$ cat src/rtl/run_ctrl.sv
`default_nettype none
// +--------------------------------------------------------------------------+
// | Module   : run_ctrl                                                      |
// | Purpose  : Run controller for one or more single-cycle cpu cores.        |
// |            Stretches the core reset after a start request, tracks        |
// |            per-core halts, counts RUN cycles and applies a watchdog.     |
// | Revision : 1.0 - initial release                                         |
// +--------------------------------------------------------------------------+
module run_ctrl #(
  parameter int NUM_CORES  = 1,
  parameter int RST_HOLD   = 2,
  parameter int CNT_W      = 16,
  parameter int MAX_CYCLES = 100
) (
  input  logic                 clk,
  input  logic                 rst_n,
  input  logic                 start,
  input  logic [NUM_CORES-1:0] hlt,
  output logic                 core_rst_n,
  output logic                 running,
  output logic                 done,
  output logic                 timeout,
  output logic [CNT_W-1:0]     cycle_cnt,
  output logic [NUM_CORES-1:0] halt_mask
);

  // Hold counter only needs to count 0 .. RST_HOLD-1.
  localparam int               HOLD_W    = (RST_HOLD > 1) ? $clog2(RST_HOLD) : 1;
  localparam logic [HOLD_W-1:0] HOLD_LAST = HOLD_W'(RST_HOLD - 1);
  localparam logic [HOLD_W-1:0] HOLD_ONE  = HOLD_W'(1);
  localparam logic [CNT_W-1:0]  CNT_ONE   = CNT_W'(1);
  localparam logic [CNT_W-1:0]  CNT_SAT   = {CNT_W{1'b1}};
  localparam logic [CNT_W-1:0]  WDOG_LIM  = CNT_W'(MAX_CYCLES);
  localparam bit                WDOG_EN   = (MAX_CYCLES != 0);

  localparam logic [2:0] ST_IDLE    = 3'd0;
  localparam logic [2:0] ST_RSTHOLD = 3'd1;
  localparam logic [2:0] ST_RUN     = 3'd2;
  localparam logic [2:0] ST_DONE    = 3'd3;
  localparam logic [2:0] ST_TIMEOUT = 3'd4;

  logic [2:0]           state_q,      state_d;
  logic [HOLD_W-1:0]    hold_cnt_q,   hold_cnt_d;
  logic [CNT_W-1:0]     cycle_cnt_q,  cycle_cnt_d;
  logic [NUM_CORES-1:0] halt_mask_q,  halt_mask_d;
  logic                 core_rst_n_q, core_rst_n_d;
  logic                 running_q,    running_d;
  logic                 done_q,       done_d;
  logic                 timeout_q,    timeout_d;

  // State, counters and registered outputs; rst_n clears everything at once.
  always_ff @(posedge clk or negedge rst_n) begin
    if (!rst_n) begin
      state_q      <= ST_IDLE;
      hold_cnt_q   <= '0;
      cycle_cnt_q  <= '0;
      halt_mask_q  <= '0;
      core_rst_n_q <= 1'b0;
      running_q    <= 1'b0;
      done_q       <= 1'b0;
      timeout_q    <= 1'b0;
    end else begin
      state_q      <= state_d;
      hold_cnt_q   <= hold_cnt_d;
      cycle_cnt_q  <= cycle_cnt_d;
      halt_mask_q  <= halt_mask_d;
      core_rst_n_q <= core_rst_n_d;
      running_q    <= running_d;
      done_q       <= done_d;
      timeout_q    <= timeout_d;
    end
  end

  // Next-state and counter update; halt beats watchdog when both fire together.
  always_comb begin
    state_d     = state_q;
    hold_cnt_d  = hold_cnt_q;
    cycle_cnt_d = cycle_cnt_q;
    halt_mask_d = halt_mask_q;
    case (state_q)
      ST_IDLE, ST_DONE, ST_TIMEOUT: begin
        if (start) begin
          state_d     = ST_RSTHOLD;
          hold_cnt_d  = '0;
          cycle_cnt_d = '0;
          halt_mask_d = '0;
        end
      end
      ST_RSTHOLD: begin
        // hlt from cores still in reset is meaningless, so it is not sampled here.
        hold_cnt_d = hold_cnt_q + HOLD_ONE;
        if (hold_cnt_q == HOLD_LAST) begin
          state_d = ST_RUN;
        end
      end
      ST_RUN: begin
        halt_mask_d = halt_mask_q | hlt;
        if (cycle_cnt_q != CNT_SAT) begin
          cycle_cnt_d = cycle_cnt_q + CNT_ONE;
        end
        if (&halt_mask_d) begin
          state_d = ST_DONE;
        end else if (WDOG_EN && (cycle_cnt_d == WDOG_LIM)) begin
          state_d = ST_TIMEOUT;
        end
      end
      default: begin
        state_d = ST_IDLE;
      end
    endcase
  end

  // Output decode from the next state so every flag lands with its state.
  always_comb begin
    core_rst_n_d = (state_d == ST_RUN) || (state_d == ST_DONE);
    running_d    = (state_d == ST_RUN);
    done_d       = (state_d == ST_DONE);
    timeout_d    = (state_d == ST_TIMEOUT);
  end

  assign core_rst_n = core_rst_n_q;
  assign running    = running_q;
  assign done       = done_q;
  assign timeout    = timeout_q;
  assign cycle_cnt  = cycle_cnt_q;
  assign halt_mask  = halt_mask_q;

endmodule
`default_nettype wire

$ cat config.mk
export PLATFORM = asap7
export DESIGN_NAME = run_ctrl
export DESIGN_NICKNAME = d
export VERILOG_FILES = /design/src/rtl/run_ctrl.sv
export SDC_FILE = /design/constraint.sdc
export NUM_CORES = 1
export LEC_CHECK = 0
export ABC_AREA = 1
export ABC_CLOCK_PERIOD_IN_PS = 560
export BUFFER_PORTS_ARGS = -buffer_cell BUFx4_ASAP7_75t_R
export CORE_ASPECT_RATIO = 1.4
export CORE_MARGIN = 0.75
export CORE_UTILIZATION = 57
export CORNER = WC
export DETAILED_ROUTE_END_ITERATION = 8
export MAX_ROUTING_LAYER = M5
export PLACE_DENSITY = 0.88
export SLEW_MARGIN = 10
export SYNTH_ARGS = -nofsm -noshare
export SYNTH_HDL_FRONTEND = slang
export SYNTH_SLANG_ARGS = --single-unit
$ cat constraint.sdc
# times in ps, capacitances in fF
create_clock -name clk -period 560 [get_ports clk]
set_input_delay 56 -clock clk [delete_from_list [all_inputs] [get_ports clk]]
set_output_delay 56 -clock clk [all_outputs]
set_load 5 [all_outputs]
-- Yosys cells after proc, flatten, opt, wreduce, memory -nomap -nowiden
Index checks and enable logic that the tools add are counted.
- word-level logic and storage cells: 40
- bits of input ports: 4
- bits in registers: 25
- output and inout port bits: 21
- equality and inequality tests: 10
- multiplexer cells: 12
- bitwise gates (word level): 1
- add/sub/neg operators: 2
- reductions and logical operators: 7
- operator list (kind ; count):
    $mux 16 ; 3
    $pmux 16 s2 ; 1
    $add 16x1->16 const B ; 1
    $eq 16x7->1 const B ; 1
    $ne 16x16->1 const B ; 1
    $eq 3x2->1 const B ; 4
    $mux 3 ; 4
    $pmux 3 s3 ; 1
    $eq 3x3->1 const B ; 2
    $pmux 1 s2 ; 2
    $reduce_and 2->1 ; 2
    $reduce_bool 2->1 ; 2
    $eq 3x1->1 const B ; 1
    $logic_not 3->1 ; 1
    $reduce_or 3->1 ; 1
    $ne 2x2->1 const B ; 1
    $add 1x1->1 const B ; 1
    $logic_or 1x1->1 ; 1
    $mux 1 ; 1
    $or 1x1->1 ; 1

-- Logic depth before layout (Yosys ltp)
Gate-level depths: netlist of run 1.
- depth after elaboration: 9
- depth in mapped cells: 11
- depth with buffers taken out: 11

-- Worst setup path before layout of run 1
Ideal clock, no wire load.
- path kind: reg-to-reg
- start point: register cycle_cnt_q[1], in the netlist cycle_cnt[1]
- end point: register running_q, in the netlist running
- setup time: 36.9 ps
- arrival: 408.7 ps
- path buffers: 0
- clock period less this slack: 445.6 ps
- path slack: 114.4 ps
- stages on the path, launching flop included: 9
- data required time: 523.1 ps
- cells stage by stage: DFFASRHQNx1 NOR2x2 NAND2x2 NOR2x1 AND3x1 XOR2x2 NAND3x1 OAI21x1 AOI21x1
- longest elaborated chain between the ends: 8
- elaborated cells on any way between the ends: 9
- classes of those cells: add/sub (1); eq/ne (3); mux (5)
- RTL lines (element ; line ; source):
    from (decl) ; 44 ; logic [CNT_W-1:0] cycle_cnt_q, cycle_cnt_d;
    from (signal assigned) ; 65 ; cycle_cnt_q <= cycle_cnt_d;
    $add 16x1->16 / $ne 16x16->1 (equally long branches) ; 99, 98 ;
    $mux 16 (*) ; 98 ; if (cycle_cnt_q != CNT_SAT) begin
    $mux 16 (*) ; 80 ; case (state_q)
    $eq 16x7->1 (*) ; 103 ; end else if (WDOG_EN && (cycle_cnt_d == WDOG_LIM)) begin
    $mux 3 (*) ; 103 ;
    $mux 3 (*) ; 101 ; if (&halt_mask_d) begin
    $pmux 3 s3 (*) ; 80 ;
    $eq 3x2->1 (*) ; 116 ; running_d = (state_d == ST_RUN);
    net running_d ; 47 ; logic running_q, running_d;
    to (signal assigned) ; 68 ; running_q <= running_d;
    to (decl) ; 47 ;
The timed path passes the listed nets; every way through them passes the cells marked *. The select of a mux whose other input is x is not followed.
A chain may end at the register's enable or synchronous reset.

-- Worst setup path in the final report of run 1
Same ends and word-level chain as after synthesis.

==> out/qor.csv, run 1 <==
metric,value,unit
status,completed,
grt_max_degree,24,
slew_viol_final,0,
slew_headroom,48.1,%
p_clk_share,16.7,%
dieArea,62.9,um2
rsz0062_at_grt,no,
die_w,6.92,um
final_common_cell,INVx1,
grt_util_m4,1.57,%
ys_seq_area_share,37.2,%
reg2reg_from,cycle_cnt[1]$_DFFE_PN0P_,
vias_per_cell,5.96,
p_int,0.0721,mW
io_buffers,24,
grt_pass1_wl,719,um
fin_crit,484,ps
clock_path_buffers,2,
grt_util_m2,18.9,%
p_comb_share,51.9,%
die_y,9.09,um
setup.worst_path.class,flip-flop to flip-flop,
wl_per_cell,1.49,um
cp.arrival,530,ps
switchingPower,0.0569,mW
dr.pass1.iters,3,
powerDensity,4500,nW/um2
skew,6.64,ps
gp_congestion,0.565,
path_clk_slew,61,ps
setup.worst_path.start,cycle_cnt[1]$_DFFE_PN0P_,
hpwl,340,um
ir_drop,2680,uV
num_rows,27,
p_leak,323,nW
dr_total_vias,1680,
wirelength,420,um
yosys_warnings,1,
fin_tns_setup,0,ps
grtUsageTotal,11.6,%
insertion_delay,72,ps
setup.worst_path.start_class,flip-flop,
swShare,44.0,%
io-pin-count,25,
cts_resized,0,
final_hold_viol_count,0,
ctsRootBufferMaster,BUFx2,
placed_cells,277,
grt_pass1_vias,1657,
grt_overflow_total,0,
mostFrequentLayoutCells,"INVx1 (32), BUFx4 (24), DFFASRHQNx1 (23), TIEHIx1 (23)",
total_power,0.129,mW
syn_inst,180,
fin_cells,282,
use_m3,19.5,%
synth.avg_cell_area,0.130,um2
numCtsBuffers,3,
start_util,59.6,%
final_antenna_net_count,0,
drive_above_1_share,25.0,%
worst-path-max-fanout,5,
initialDrtViolationCount,19,
critPathRequiredTime,606,ps
ff2ff_path_depth,8,
syn_area,23.4,um2
cap_violations,0,
cts.sinks,23,
coreArea,39.4,um2
finalCritPeriodShare,86.4,%
drcViolationCount,0,
synth_cell_type_count,26,
antenna_cells,0,
grt_busiest_layer,M3,
cts.htree.levels,1,
synth.ff_latch_count,23,
tightest_slew,166,ps
cts_tree,done,
nNetsFinal,233,
critPathCaptureType,flip-flop,
p_seq_share,31.4,%
r2r_end,running$_DFF_PN0_,
hp-class,primary input to async pin,
rrSetupSlack,76,ps
final-setup-viol-count,0,
area_delta_synth_final,22.4,%
maxClockFrequency,2070,MHz
-- power groups by stage --
stage / logic, mW / registers (mW) / clock network, mW
after CTS: 0.0669 / 0.0407 / 0.0219
after global routing: 0.0701 / 0.0412 / 0.0232
final: 0.0670 / 0.0406 / 0.0216
after global placement: 0.0666 / 0.0414 / 0
after floorplan: 0.0564 / 0.0412 / 0
after detailed placement: 0.0665 / 0.0417 / 0
-- layer usage --
metal  vias to the layer above  routed length [um]
M7                           -                   0
M6                           0                   0
M5                           0                  13
M3                          88                 228
M1                         650                   -
M4                          18                  30
M2                         924                 148
-- cell type report --
class	count	area (um2)
Multi-Input combinational cell	115	12.7
Tie cell	23	1.01
Fill cell	221	10.7
Tap cell	54	1.57
Timing Repair Buffer	27	2.67
Inverter	36	1.63
Clock buffer	4	0.423
Sequential cell	23	8.72
-- repair_timing --
item                                   4_1_cts  5_1_grt
setup endpoints to repair                    0        0
endpoints found under the hold margin       23        0
setup buffers                                0        0
hold buffers                                 1        0
-- per-stage QoR --
step	hold WS [ps]	instance area, um2	utilization [%]	setup WS [ps]
5_1_grt	4.61	28.7	72.9	52.0
4_1_cts	5.99	28.7	72.9	75.2
3_5_place_dp	77.2	28.2	71.7	85.3
3_3_place_gp	76.9	28.2	71.7	88.9
6_report	5.05	28.7	72.9	76.1
2_1_floorplan	27.8	24.4	-	114
-- state kept, by name, summed over array words and instances (netlist names) --
name	count
state_q	2
hold_cnt_q	1
done	1
running	1
cycle_cnt	16
halt_mask	1
core_rst_n	1
-- cells by family after synthesis --
kind of cell	count (synthesis)	synth area share, %
AO/OA/AOI/OAI	45	22.6
XOR/XNOR	4	2.74
buffers and inverters	41	8.52
flip-flops	23	37.2
other	1	0.187
AND/OR/NAND/NOR	66	28.8
-- worst max-delay path by stage --
stage,to,slack (ps),cells past startpoint
global route,core_rst_n$_DFF_PN0_,52,8
detailed placement,running$_DFF_PN0_,85,8
global placement,running$_DFF_PN0_,89,8
floorplan,running$_DFF_PN0_,114,8
CTS,running$_DFF_PN0_,75,8
finish,running$_DFF_PN0_,76,8
-- cell usage after synthesis (all sizes together) --
library cell,instances,area share (%)
AOI22,2,1.2
NAND3,4,2.7
OR3,2,0.75
NOR3,3,2.6
AND2,6,2.2
OR4,1,0.44
DFFASRHQN,23,37
OAI22,3,1.9
XOR2,4,2.7
AND3,5,1.9
TIEHI,1,0.19
OAI21,8,4.0
NAND2,22,9.0
OA21,5,2.2
INV,36,7.0
NOR2,21,8.3
AO22,10,5.6
BUF,5,1.6
AOI21,6,3.0
AND4,2,0.87
AO21,10,3.7
AO31,1,1.0
-- worst max-delay path, stage by stage (launching register included) --
cell,delay [ps]
DFFASRHQNx1,132
NOR2x2,42
NAND2x2,36
NOR2x1,50
AND3x1,63
XOR2x2,51
NAND3x1,34
OAI21x1,27
AOI21x1,21
(Power assumes the default switching activity.)
==> inputs of run 2 (changes only) <==
ABC_AREA = default   (was 1)
REMOVE_ABC_BUFFERS = 1   (was default)
==> out/qor.csv, run 2 <==
metric,value,unit
status,completed,
worst-path-max-fanout,7,
p_leak,316,nW
final_common_cell,INVx1,
final_hold_viol_count,0,
cts_tree,done,
wl_per_cell,1.72,um
tightest_slew,182,ps
dr_total_vias,1794,
slew_viol_final,0,
maxClockFrequency,1890,MHz
p_int,0.0743,mW
syn_inst,173,
clock_path_buffers,2,
vias_per_cell,6.69,
die_y,8.92,um
fin_tns_setup,0,ps
critPathCaptureType,flip-flop,
slew_headroom,43.1,%
synth.cells.most_frequent,"INVx1 (26), DFFASRHQNx1 (23), AO21x1 (18), BUFx2 (11)",
wirelength,461,um
dieArea,60.6,um2
coreArea,38.2,um2
swShare,43.9,%
die_w,6.80,um
drt-m2-wl,138,um
antenna_cells,0,
critPathRequiredTime,608,ps
final_antenna_net_count,0,
synth.avg_cell_area,0.129,um2
cts.htree.levels,1,
powerDensity,4930,nW/um2
yosysTopAreaCellShare,38.9,%
switchingPower,0.0584,mW
numCtsBuffers,3,
multi_input_area,11.1,um2
synthTopCellsByArea,"DFFASRHQNx1 (39%), AO21x1 (7.0%), INVx1 (5.1%), OA21x2 (4.6%), AO32x1 (4.2%)",
cts.sinks,23,
yosys_warnings,1,
largest_reg_flops,16,
mostFrequentLayoutCells,"INVx1 (26), BUFx4 (24), DFFASRHQNx1 (23), TIEHIx1 (23), AO21x1 (18)",
setup.worst_path.class,flip-flop to flip-flop,
start_util,58.6,%
regArea,8.72,um2
yosys.area.top_type,DFFASRHQNx1,
cp_cell_sequence,OR5x2 > OR4x2 > OR4x1 > NAND2x1 > AND3x1 > AO32x1,
insertion_delay,74,ps
setup.worst_path.start_class,flip-flop,
initialDrtViolationCount,42,
skew,7.63,ps
grt_pass1_vias,1726,
p_comb_share,52.1,%
io-pin-count,25,
grtUsageTotal,13.3,%
hpwl,357,um
ctsRootBufferMaster,BUFx2,
path_clk_slew,63,ps
m4WireLength,47,um
drcViolationCount,0,
dr.pass1.iters,3,
p_clk_share,16.6,%
async_reset_ff_share,100,%
fillCellCount,198,
max_stage_delay,137,ps
io_buffers,24,
cap_violations,0,
finalCritPeriodShare,94.6,%
synth_flop_cell,DFFASRHQNx1,
hp-class,primary input to async pin,
p_seq_share,31.4,%
ys_seq_area_share,38.9,%
drive_above_1_share,31.3,%
cts_setup_buffers,0,
area_delta_synth_final,20.5,%
critPathSlowestCell,DFFASRHQNx1,
grt_overflow_total,0,
synth.ff_latch_count,23,
dr_wl_m3,259,um
syn_area,22.4,um2
grt_max_degree,24,
synth_cell_type_count,34,
yosysMostFrequentCell,INVx1,
fin_crit,530,ps
nNetsFinal,219,
ir_drop,2620,uV
setup_slack,30.4,ps
gp_congestion,0.581,
grt_pass1_wl,775,um
pre_cts_ws,45.3,ps
num_rows,27,
final-setup-viol-count,0,
rsz0062_at_grt,no,
cp.arrival,578,ps
run 2: changes by cell type after synthesis, moves of 6 or more:
cell | previous run | this run
NAND2x1 | 19 | 3
AO22x1 | 10 | 1
NOR2x1 | 19 | 10
AO32x1 | 0 | 8
AO21x1 | 10 | 18
INVx1 | 32 | 26
BUFx2 | 5 | 11
run 2: cells by family (layout without fill, tap and decap cells):
kind of cell	Yosys count	in the layout	share of synthesized area (%)
buf+inv	43	62	11.3
simple gates	51	51	21.7
flops	23	23	38.9
other cells	1	23	0.195
compound gates	53	53	26.4
xor+xnor	2	2	1.50
run 2: final cells by class:
type	count	area share (%)
Clock buffer	4	1.57
Timing Repair Buffer	31	11.0
Tap cell	54	5.83
Sequential cell	23	32.3
Inverter	27	4.43
Multi-Input combinational cell	106	41.2
Tie cell	23	3.73
run 2: routing by layer:
metal	global-route usage, %	part of all wire (%)	vias up
M1	-	-	655
M2	21.0	30	961
M3	23.2	56	155
M4	1.61	10	23
M5	3.34	3.5	0
M6	-	0	0
M7	-	0	-
run 2: stage by stage:
stage / total power [mW] / util (%) / hold slack, ps / cell area, um2 / std cells
2_1_floorplan: 0.0949 / - / 27.8 / 22.0 / 179
3_3_place_gp: 0.110 / 69.4 / 77.3 / 26.5 / 263
3_5_place_dp: 0.111 / 69.4 / 78.0 / 26.5 / 263
4_1_cts: 0.133 / 70.7 / 5.81 / 27.0 / 268
5_1_grt: 0.138 / 70.7 / 3.04 / 27.0 / 268
6_report: 0.133 / 70.7 / 5.41 / 27.0 / 268
run 2: timing repair:
| action | in CTS | in global routing |
|---|---|---|
| resized for setup | 0 | 0 |
| endpoints found under the setup margin | 0 | 0 |
| hold endpoints to repair | 23 | 0 |
| hold buffers | 1 | 0 |
run 2: power groups by stage:
| stage | Clock (mW) | Combinational [mW] | Sequential, mW |
|---|---|---|---|
| 5_1_grt | 0.0235 | 0.0722 | 0.0425 |
| 2_1_floorplan | 0 | 0.0532 | 0.0416 |
| 6_report | 0.0221 | 0.0693 | 0.0417 |
| 4_1_cts | 0.0222 | 0.0689 | 0.0417 |
| 3_3_place_gp | 0 | 0.0674 | 0.0424 |
| 3_5_place_dp | 0 | 0.0687 | 0.0425 |
run 2: final timing paths:
path | startpoint | end | slack (ps) | cells after the start
max | cycle_cnt[0]$_DFFE_PN0P_ | state_q[2]$_DFF_PN0_ | 30 | 6
min | rst_n | cycle_cnt[9]$_DFFE_PN0P_ | 5 | 2
max reg2reg | cycle_cnt[0]$_DFFE_PN0P_ | state_q[2]$_DFF_PN0_ | 30 | 6
min reg2reg | cycle_cnt[11]$_DFFE_PN0P_ | cycle_cnt[11]$_DFFE_PN0P_ | 96 | 1
max in group asynchronous | rst_n | state_q[2]$_DFF_PN0_ | 522 | 2
min in group clk | hlt | halt_mask$_DFFE_PN0P_ | 17 | 2
run 2: worst max-delay path: cells and delay by family (launching register included):
kind	cells	cell delay, ps
compound gates	1	35
flops	1	137
simple gates	5	331
==> inputs of run 3 (changes only) <==
CELL_PAD_IN_SITES_DETAIL_PLACEMENT = 2   (was default)
CELL_PAD_IN_SITES_GLOBAL_PLACEMENT = 2   (was default)
CORE_UTILIZATION = 37   (was 57)
PLACE_DENSITY = 0.87   (was 0.88)
==> out/qor.csv, run 3 (same netlist as run 2, synthesis figures left out) <==
metric,value,unit
cap_violations,0,
nNetsFinal,222,
wl_per_cell,1.98,um
numCtsBuffers,3,
area_delta_synth_final,22.5,%
dr_total_vias,1756,
final-setup-viol-count,0,
fin_crit,529,ps
gp_congestion,0.545,
finalCritPeriodShare,94.5,%
p_leak,317,nW
cts_setup_buffers,0,
initialDrtViolationCount,46,
slew_viol_final,0,
fin_util,47.1,%
grt_overflow_total,0,
whs,9.87,ps
dieArea,86.4,um2
dr.pass1.iters,2,
coreArea,58.2,um2
powerDensity,4770,nW/um2
setup.worst_path.class,flip-flop to flip-flop,
io_buffers,24,
grt_pass1_wl,904,um
worst-path-max-fanout,6,
final_area,27.4,um2
fin_tns_setup,0,ps
cts.sinks,23,
die_w,8.08,um
clock_path_buffers,2,
antenna_cells,0,
pre_cts_ws,41.4,ps
largest_reg_flops,16,
tightest_slew,180,ps
maxClockFrequency,1890,MHz
final_antenna_net_count,0,
grtUsageTotal,10.9,%
dr_wl_m3,325,um
fillCellCount,406,
grt_pass1_vias,1792,
cts_resized,0,
mostFrequentLayoutCells,"INVx1 (26), BUFx4 (24), DFFASRHQNx1 (23), TIEHIx1 (23), AO21x1 (18)",
total_power,0.131,mW
rsz0062_at_grt,no,
io-pin-count,25,
setup.worst_path.start_class,flip-flop,
vias_per_cell,6.20,
start_util,38.5,%
grt_max_degree,24,
path_clk_slew,60,ps
dpl-instance-area,27.1,um2
status,completed,
ctsRootBufferMaster,BUFx2,
cp_cell_sequence,OR5x2 > OR4x2 > OR4x1 > NAND2x1 > AND3x1 > AO32x1,
hp-class,primary input to async pin,
critPathRequiredTime,606,ps
m4WireLength,21,um
ir_drop,995,uV
cts_tree,done,
drcViolationCount,0,
slew_headroom,43.6,%
critPathSlowestCell,DFFASRHQNx1,
final_hold_viol_count,0,
max_stage_delay,129,ps
num_rows,33,
fin_cells,283,
final_common_cell,INVx1,
insertion_delay,71,ps
drt-m2-wl,202,um
cp.arrival,575,ps
placed_cells,278,
drive_above_1_share,32.3,%
critPathCaptureType,flip-flop,
skew,7.74,ps
cts.htree.levels,1,
setup_slack,30.7,ps
die_y,10.7,um
wirelength,561,um
hold_buffers,1,
hpwl,448,um
## run 3: cell count changes in the layout (fill, tap and decap cells not counted), sizes merged
cell	previous run	this run
BUF	35	38
## run 3: final cells by class
type                            count  area, um2  share of cell area, %
Inverter                           27       1.20                   4.36
Tie cell                           23       1.01                   3.67
Timing Repair Buffer               34       3.18                   11.6
Tap cell                           66       1.92                   7.02
Clock buffer                        4      0.292                   1.06
Sequential cell                    23       8.72                   31.8
Multi-Input combinational cell    106       11.1                   40.5
## run 3: worst paths after layout
| path | startpoint | to | slack (ps) | cells after the start |
|---|---|---|---|---|
| max in group asynchronous | rst_n | cycle_cnt[14]$_DFFE_PN0P_ | 517 | 2 |
| max | cycle_cnt[2]$_DFFE_PN0P_ | state_q[2]$_DFF_PN0_ | 31 | 6 |
| min reg2reg | cycle_cnt[11]$_DFFE_PN0P_ | cycle_cnt[11]$_DFFE_PN0P_ | 95 | 1 |
| max reg2reg | cycle_cnt[2]$_DFFE_PN0P_ | state_q[2]$_DFF_PN0_ | 31 | 6 |
| min | rst_n | hold_cnt_q$_DFFE_PN0P_ | 10 | 2 |
| min in group clk | hlt | halt_mask$_DFFE_PN0P_ | 21 | 2 |
## run 3: routing by layer
metal	vias up	GRT usage (%)	part of all wire (%)
M7	-	-	0
M6	0	-	0
M5	0	2.14	2.0
M4	13	1.04	3.7
M3	65	20.5	58
M2	1017	16.1	36
M1	661	-	-
## run 3: where the power goes
| part | internal [mW] | switching (mW) | total, mW |
|---|---|---|---|
| logic | 0.0309 | 0.0413 | 0.0726 |
| registers | 0.0341 | 0.00741 | 0.0416 |
| clock network | 0.00568 | 0.0111 | 0.0168 |
## run 3: worst max-delay path: cells and delay by family, from the launching register on
family	cells	cell delay (ps)
simple gates	5	338
compound gates	1	35
flops	1	129
